### config.mk
export PLATFORM = ihp-sg13g2
export DESIGN_NAME = mmio_ctrl
export DESIGN_NICKNAME = d
export VERILOG_FILES = /design/src/rtl/mmio_ctrl.sv
export SDC_FILE = /design/constraint.sdc
export NUM_CORES = 1
export LEC_CHECK = 0
export BUFFER_PORTS_ARGS = -buffer_cell sg13g2_buf_4
export CORE_MARGIN = 20
export CORE_UTILIZATION = 38
export DETAILED_ROUTE_END_ITERATION = 6
export PLACE_DENSITY_LB_ADDON = 0.3
export SLEW_MARGIN = 10
export SYNTH_ARGS = -nofsm -noshare
export SYNTH_HDL_FRONTEND = slang
export SYNTH_SLANG_ARGS = --single-unit
### constraint.sdc
create_clock -name clk -period 3.75 [get_ports clk]
set_input_delay 1.125 -clock clk [delete_from_list [all_inputs] [get_ports clk]]
set_output_delay 1.125 -clock clk [all_outputs]
set_load 0.1 [all_outputs]
### src/rtl/mmio_ctrl.sv
// mmio_ctrl: splits processor accesses between data memory and an I/O page of LED, switch, button and seven-segment registers
module mmio_ctrl #(
  parameter int DEBOUNCE_CYCLES = 4,
  parameter int SCAN_DIV = 4
) (
  input  logic        clk,
  input  logic        reset,
  input  logic        memwrite,
  input  logic [31:0] dataadr,
  input  logic [31:0] writedata,
  input  logic [31:0] memreaddata,
  output logic [31:0] readdata,
  output logic        dmemwrite,
  input  logic [15:0] sw,
  input  logic        btn,
  output logic [15:0] led,
  output logic [7:0]  an,
  output logic [6:0]  seg
);
  localparam int DW = (DEBOUNCE_CYCLES > 1) ? $clog2(DEBOUNCE_CYCLES) : 1;
  localparam int PW = (SCAN_DIV > 1) ? $clog2(SCAN_DIV) : 1;
  logic          io_sel, io_we, deb_done, w1c;
  logic [5:0]    off;
  logic [31:0]   io_rd, seg_reg;
  logic [15:0]   sw_m, sw_s;
  logic          btn_m, btn_s, btn_stable, btn_flag;
  logic [DW-1:0] cnt;
  logic [PW-1:0] pre;
  logic [2:0]    idx;
  logic [3:0]    digit;
  logic [6:0]    hex;
  logic          unused_adr;
  assign unused_adr = &dataadr[1:0];
  assign io_sel = dataadr[31:8] == 24'hFFFFFF;
  assign off = dataadr[7:2];
  assign io_we = memwrite & io_sel;
  assign dmemwrite = memwrite & ~io_sel;
  assign readdata = io_sel ? io_rd : memreaddata;
  assign deb_done = (btn_s != btn_stable) && (cnt == DW'(DEBOUNCE_CYCLES - 1));
  assign w1c = io_we && off == 6'd2 && writedata[0];
  assign digit = seg_reg[{idx, 2'b00} +: 4];
  // I/O read mux; unmapped offsets read as zero
  always_comb begin
    io_rd = off == 6'd0 ? {16'b0, led} :
            off == 6'd1 ? {16'b0, sw_s} :
            off == 6'd2 ? {30'b0, btn_stable, btn_flag} :
            off == 6'd3 ? seg_reg : 32'b0;
  end
  // writable I/O registers
  always_ff @(posedge clk) begin
    if (reset) begin
      led <= '0;
      seg_reg <= '0;
    end else begin
      if (io_we && off == 6'd0) led <= writedata[15:0];
      if (io_we && off == 6'd3) seg_reg <= writedata;
    end
  end
  // two-flop synchronizers for the asynchronous board inputs
  always_ff @(posedge clk) begin
    if (reset) begin
      sw_m <= '0;
      sw_s <= '0;
      btn_m <= 1'b0;
      btn_s <= 1'b0;
    end else begin
      sw_m <= sw;
      sw_s <= sw_m;
      btn_m <= btn;
      btn_s <= btn_m;
    end
  end
  // debounce: accept a new level only after it holds long enough; a new press beats a same-cycle clear
  always_ff @(posedge clk) begin
    if (reset) begin
      cnt <= '0;
      btn_stable <= 1'b0;
      btn_flag <= 1'b0;
    end else begin
      cnt <= (btn_s == btn_stable || deb_done) ? '0 : cnt + 1'b1;
      if (deb_done) btn_stable <= btn_s;
      btn_flag <= (deb_done & btn_s) | (btn_flag & ~w1c);
    end
  end
  // active-low hex to seven-segment decode of the selected digit
  always_comb begin
    hex = 7'b1111111;
    case (digit)
      4'h0: hex = 7'b1000000;
      4'h1: hex = 7'b1111001;
      4'h2: hex = 7'b0100100;
      4'h3: hex = 7'b0110000;
      4'h4: hex = 7'b0011001;
      4'h5: hex = 7'b0010010;
      4'h6: hex = 7'b0000010;
      4'h7: hex = 7'b1111000;
      4'h8: hex = 7'b0000000;
      4'h9: hex = 7'b0010000;
      4'hA: hex = 7'b0001000;
      4'hB: hex = 7'b0000011;
      4'hC: hex = 7'b1000110;
      4'hD: hex = 7'b0100001;
      4'hE: hex = 7'b0000110;
      default: hex = 7'b0001110;
    endcase
  end
  // digit scanner: prescaler steps the index, drive outputs registered one cycle behind it
  always_ff @(posedge clk) begin
    if (reset) begin
      pre <= '0;
      idx <= '0;
      an <= 8'hFE;
      seg <= 7'b1000000;
    end else begin
      pre <= (pre == PW'(SCAN_DIV - 1)) ? '0 : pre + 1'b1;
      if (pre == PW'(SCAN_DIV - 1)) idx <= idx + 3'd1;
      an <= ~(8'b1 << idx);
      seg <= hex;
    end
  end
endmodule

==> flow_summary_export.csv, run 1 <==
group,metric,value,unit
yosys,synthMuxAreaShare,0.06507,
power,p_leak,775.8,nW
cells_and_area,nets,985,
cells_and_area,multiInputGateArea,3974,um2
setup_path,path_buf_inv,5,
clock_tree,clk_path_buf_depth,2,
yosys,yosysTopAreaCellShare,0.5398,
clock_tree,htreeDepth,4,
setup_path,crit_path_top_delay_cell,"nor4_1",
yosys,ys_warn_count,1,
die,dieWidth,199.1,um
setup_path,crit_type,"input pin to output port",
cells_and_area,ff_latch_area,5193,um2
setup_path,required,2.62,ns
clock_tree,path_clk_slew,0.03,ns
clock_tree,cts_sinks,106,
die,coreArea,24620,um2
timing,setup_viol,0,
route,wire_per_inst,25.77,um
grt,grt_use_total,0.07629,
placed_design,dp_hpwl,19040,um
timing,maxSlewHeadroom,0.7780,
grt,grt-ovfl-total,0,
timing,timing.final.crit_period,3.532,ns
job,maxCapViolations,0,
setup_path,endpoint_kind,"output port",
yosys,synth_comb_area_leader,"simple AND/OR/NAND/NOR gates",
power,power_density,200.2,nW/um2
timing,rsz0062_at_grt,"no",
yosys,ys_ff_latch,106,
timing,fin_setup_tns,0,ns
yosys,yosysTopAreaCell,"dfrbpq_1",
timing,hold_viol,0,
timing,fmax,283.1,MHz
grt,first_global_vias,4931,
clock_tree,cts.hold.buffers_added,0,
die,die-area,39640,um2
grt,grt_pass1_wl,34130,um
setup_path,crit_fanout,7,
yosys,synth_compound_area_frac,0.1216,
yosys,synth_simple_gate_area_frac,0.2169,
yosys,ys_seq_area_frac,0.5398,
yosys,syn_avg_cell_area,17.21,um2
route,vias,4710,
route,routed_via_density,5.395,
placed_design,place.gp.congestion,0.5644,
clock_tree,cts_buffers,17,
die,floorplan.initialDensity,0.3907,
route,first_pass_iters,4,
cells_and_area,largest_reg_flops,39,
yosys,synth_area_leaders,"dfrbpq_1 (54%), nand2_1 (9.3%), a21oi_1 (5.3%), nor2b_1 (4.9%), mux2_1 (4.5%)",
route,ant_nets,0,
grt,antenna_found_initial,0,
clock_tree,tritoncts,"built",
die,die_h,199.1,um
cells_and_area,diodes,0,
outcome,violations,"fanout limit",
cells_and_area,final_layout_size_suffix_gt1_frac,0.2371,
setup_path,cpPeakStageDelay,0.27,ns
setup_path,worstPathCellList,"buf_4, nand4_1, nor4_1, nand2_2, buf_2, buf_1, buf_1, o21ai_1, buf_4",
setup_path,arrival,2.41,ns
route,drcViolationCount,0,
yosys,synth-xor-area-share,0.009054,
die,tap_cells,0,
cells_and_area,utilization,0.5580,
die,io_pins,180,
timing,period_share,0.9420,
power,ir_drop,4.044,mV
route,wl,22500,um
grt,grt_max_degree,17,
cells_and_area,area_growth,42.81,%
die,rows,41,
hold_path,hold_class,"register to register",
setup_path,start_kind,"input pin",
timing,worst-slew-pin-transition,0.5567,ns
yosys,yosysUniqueCellTypes,32,
yosys,synth_cells,559,
clock_tree,clockRootBuffer,"buf_8",
placed_design,numPortBuffers,177,
setup_path,path_delay_family,"buffers and inverters",
yosys,syn_area,9620,um2
timing,skew,0.005698,ns
timing,drv_fanout,1,
route,drt_iter0_markers,247,
cells_and_area,fill_cells,1336,
timing,drv_slew,0,
clock_tree,clk_latency,0.30,ns
outcome,status,"complete, but fails checks",
## final timing paths
path,end,depth (start not counted),slack (ns),start
worst min register to register,sw_s[3],1,0.26,sw_m[3]
worst max-delay path,readdata[29],9,0.22,dataadr[10]
worst min-delay path,sw_s[3],1,0.26,sw_m[3]
worst max register to register,seg[6],7,1.94,idx[0]
## logic make-up after synthesis
logic type | after synthesis
xor+xnor | 6
mux | 29
other cells | 1
compound gates | 117
buf+inv | 51
simple gates | 249
flops | 106
## timing repair
item	4_1_cts	5_1_grt
endpoints found under the setup margin	0	3
setup buffers	0	0
hold endpoints to repair	0	0
gates resized for setup	0	1
## through the flow
stage	power, mW	cell area (um2)	setup slack [ns]	std cells	hold WS, ns
global placement	1.798	12950	0.2195	850	0.2473
finish	2.751	13740	0.2175	873	0.2573
detailed placement	1.802	12950	0.1796	850	0.2489
global route	2.825	13740	0.04221	873	0.2622
floorplan	1.696	10380	0.06435	664	0.2464
CTS	2.769	13740	0.1701	873	0.2575
## Yosys cell counts
master,count
tiehi,1
buf_8,3
a221oi_1,1
or4_1,4
nor2_1,21
nand3_1,11
nor3_1,10
a21o_1,17
nor4_1,3
mux2_1,24
a21oi_2,1
buf_4,2
buf_2,13
nor4_2,2
o21ai_1,22
and3_1,4
nor3_2,1
a21oi_1,56
inv_1,4
and2_1,5
nand2b_1,3
nand4_1,7
nand2_1,123
inv_2,2
mux4_1,5
or2_1,2
dfrbpq_1,106
nor2b_1,52
xnor2_1,6
nand2_2,1
buf_1,27
a22oi_1,20
## placed cells by master, fill, tap and decap left out, types with 7 or more instances in the layout
cell | synthesis | final
nand4_1 | 7 | 7
tiehi | 1 | 106
mux2_1 | 24 | 24
nand2_1 | 123 | 122
a22oi_1 | 20 | 20
nor2_1 | 21 | 21
buf_4 | 2 | 177
inv_1 | 4 | 10
buf_1 | 27 | 49
a21o_1 | 17 | 17
dfrbpq_1 | 106 | 106
a21oi_1 | 56 | 56
nand3_1 | 11 | 11
o21ai_1 | 22 | 22
nor2b_1 | 52 | 52
nor3_1 | 10 | 10
buf_16 | 0 | 16
## report_power, final
part	switching, mW	internal [mW]
Sequential	0.00564	1.54
Clock	0.317	0.643
Combinational	0.137	0.105
Total	0.459	2.29
## final cells by class
cell class | count | area share
clock buffer | 17 | 0.05454
clock inverter | 6 | 0.002377
inverter | 6 | 0.002641
multi-input combinational | 401 | 0.2892
sequential | 106 | 0.3780
tie | 106 | 0.05600
timing repair buffer | 231 | 0.2172
## layer usage
metal / share of wire / GRT usage / wire, um
Metal4: 0.025 / 0.0007901 / 553
Metal3: 0.42 / 0.1145 / 9408
Metal5: 0 / 0 / 0
Metal2: 0.56 / 0.1995 / 12540
Note: power is estimated with default switching activity, not from simulation.
==> run 2, diff against run 1 <==
Settings changed: CORE_ASPECT_RATIO from default to 0.7, CTS_CLUSTER_SIZE from default to 8.
==> run 2 against run 1 <==
Sequential share of layout area decreased by 0.13 points. The flow still finishes with violations (fanout limit). Critical path depth is the same. Combinational power is essentially flat. Largest power group unchanged. Register-to-register slack better by 0.02 ns. First-iteration DRC count shrank 40%. Critical path type unchanged. Worst hold slack got worse by 0.00085 ns. Worst setup slack better by 0.014 ns.
==> flow_summary_export.csv, run 2 (synthesized netlist as in run 1, its figures left out) <==
group,metric,value,unit
outcome,status,"complete, but fails checks",
outcome,violations,"fanout limit",
die,rows,34,
clock_tree,postCtsSetupRepairBufs,0,
die,die-area,39850,um2
die,dieWidth,230.2,um
power,ir_drop,3.077,mV
timing,maxSlewHeadroom,0.8321,
setup_path,crit_fanout,7,
timing,timing.final.crit_period,3.519,ns
die,io_pins,180,
grt,antenna_found_initial,0,
timing,drv_fanout,1,
cells_and_area,area_growth,43.30,%
route,routed_via_density,5.245,
placed_design,numPortBuffers,177,
route,ant_nets,0,
hold_path,hold_class,"register to register",
clock_tree,cts_sinks,106,
setup_path,crit_type,"input pin to output port",
power,power_density,200.1,nW/um2
grt,grt-ovfl-total,0,
die,tap_cells,0,
clock_tree,clockRootBuffer,"buf_8",
clock_tree,htreeDepth,4,
clock_tree,clk_path_buf_depth,2,
cells_and_area,layout_common_cells,"buf_4 (181), nand2_1 (123), dfrbpq_1 (106), tiehi (106), a21oi_1 (56)",
timing,fmax,284.2,MHz
route,wl,23040,um
die,coreArea,24370,um2
setup_path,endpoint_kind,"output port",
grt,grt_max_degree,17,
clock_tree,tritoncts,"built",
timing,setup_viol,0,
timing,skew,0.005531,ns
timing,drv_slew,0,
power,fin_total_pwr,2.758,mW
cells_and_area,nets,986,
cells_and_area,largest_reg_flops,39,
cells_and_area,diodes,0,
setup_path,start_kind,"input pin",
timing,finalWorstSetupSlack,0.2311,ns
job,maxCapViolations,0,
timing,worst-slew-pin-transition,0.4210,ns
placed_design,place.gp.congestion,0.5876,
placed_design,pre_cts_ws,0.2116,ns
clock_tree,cts.hold.buffers_added,0,
clock_tree,cts_buffers,17,
clock_tree,path_clk_slew,0.03,ns
die,floorplan.initialDensity,0.3948,
grt,grt_use_total,0.07743,
timing,fin_setup_tns,0,ns
cells_and_area,fill_cells,1323,
route,drcViolationCount,0,
clock_tree,clk_latency,0.30,ns
cells_and_area,layout_commonest_cell,"buf_4",
route,vias,4584,
placed_design,dp_hpwl,19620,um
timing,period_share,0.9384,
cells_and_area,final_layout_size_suffix_gt1_frac,0.2403,
setup_path,arrival,2.39,ns
route,first_pass_iters,4,
timing,rsz0062_at_grt,"no",
route,drt_iter0_markers,147,
setup_path,required,2.62,ns
power,p_leak,757.3,nW
timing,hold_viol,0,
grt,grt_pass1_wl,35090,um
route,wire_per_inst,26.36,um
clock_tree,cts_resized,0,
grt,first_global_vias,4924,
die,die_h,173.1,um
-- run 2: worst paths after layout --
check / start / end / slack (ns) / cells past startpoint
min reg2reg: sw_m[13] / sw_s[13] / 0.26 / 1
min: sw_m[13] / sw_s[13] / 0.26 / 1
max reg2reg: idx[0] / seg[6] / 1.96 / 7
max: dataadr[4] / readdata[12] / 0.23 / 9
-- run 2: power by group --
group	switching, mW	total, mW	internal [mW]
Sequential	0.00566	1.55	1.54
Combinational	0.137	0.242	0.105
Clock	0.324	0.967	0.643
-- run 2: area by class of cell --
cell class,instances,area [um2],area share
Clock buffer,17,749.3,0.05436
Clock inverter,6,32.66,0.002369
Inverter,6,36.29,0.002632
Multi-Input combinational cell,401,3970,0.2880
Sequential cell,106,5193,0.3767
Tie cell,106,769.3,0.05580
Timing Repair Buffer,232,3035,0.2202
-- run 2: through the flow --
step           instances  utilization  hold WS [ns]  area, um2
2_1_floorplan        664            -        0.2464      10380
3_3_place_gp         851       0.5337        0.2496      13000
3_5_place_dp         851       0.5337        0.2489      13000
4_1_cts              874       0.5657        0.2569      13790
5_1_grt              874       0.5657        0.2597      13790
6_report             874       0.5657        0.2565      13790
-- run 2: worst max-delay path: stages --
cell and delay (ns):
buf_4 0.06, nor4_2 0.17, inv_1 0.08, nor3_2 0.24, buf_1 0.22, a22oi_1 0.12, a21oi_1 0.12, a21o_1 0.10
buf_4 0.16
-- run 2: per-layer routing --
metal / vias to the layer above / wire [um] / global-route usage
Metal3: 82 / 10140 / 0.1253
Metal5: - / 0 / 0
Metal4: 0 / 431 / 0
Metal1: 2503 / - / -
Metal2: 1999 / 12470 / 0.1901
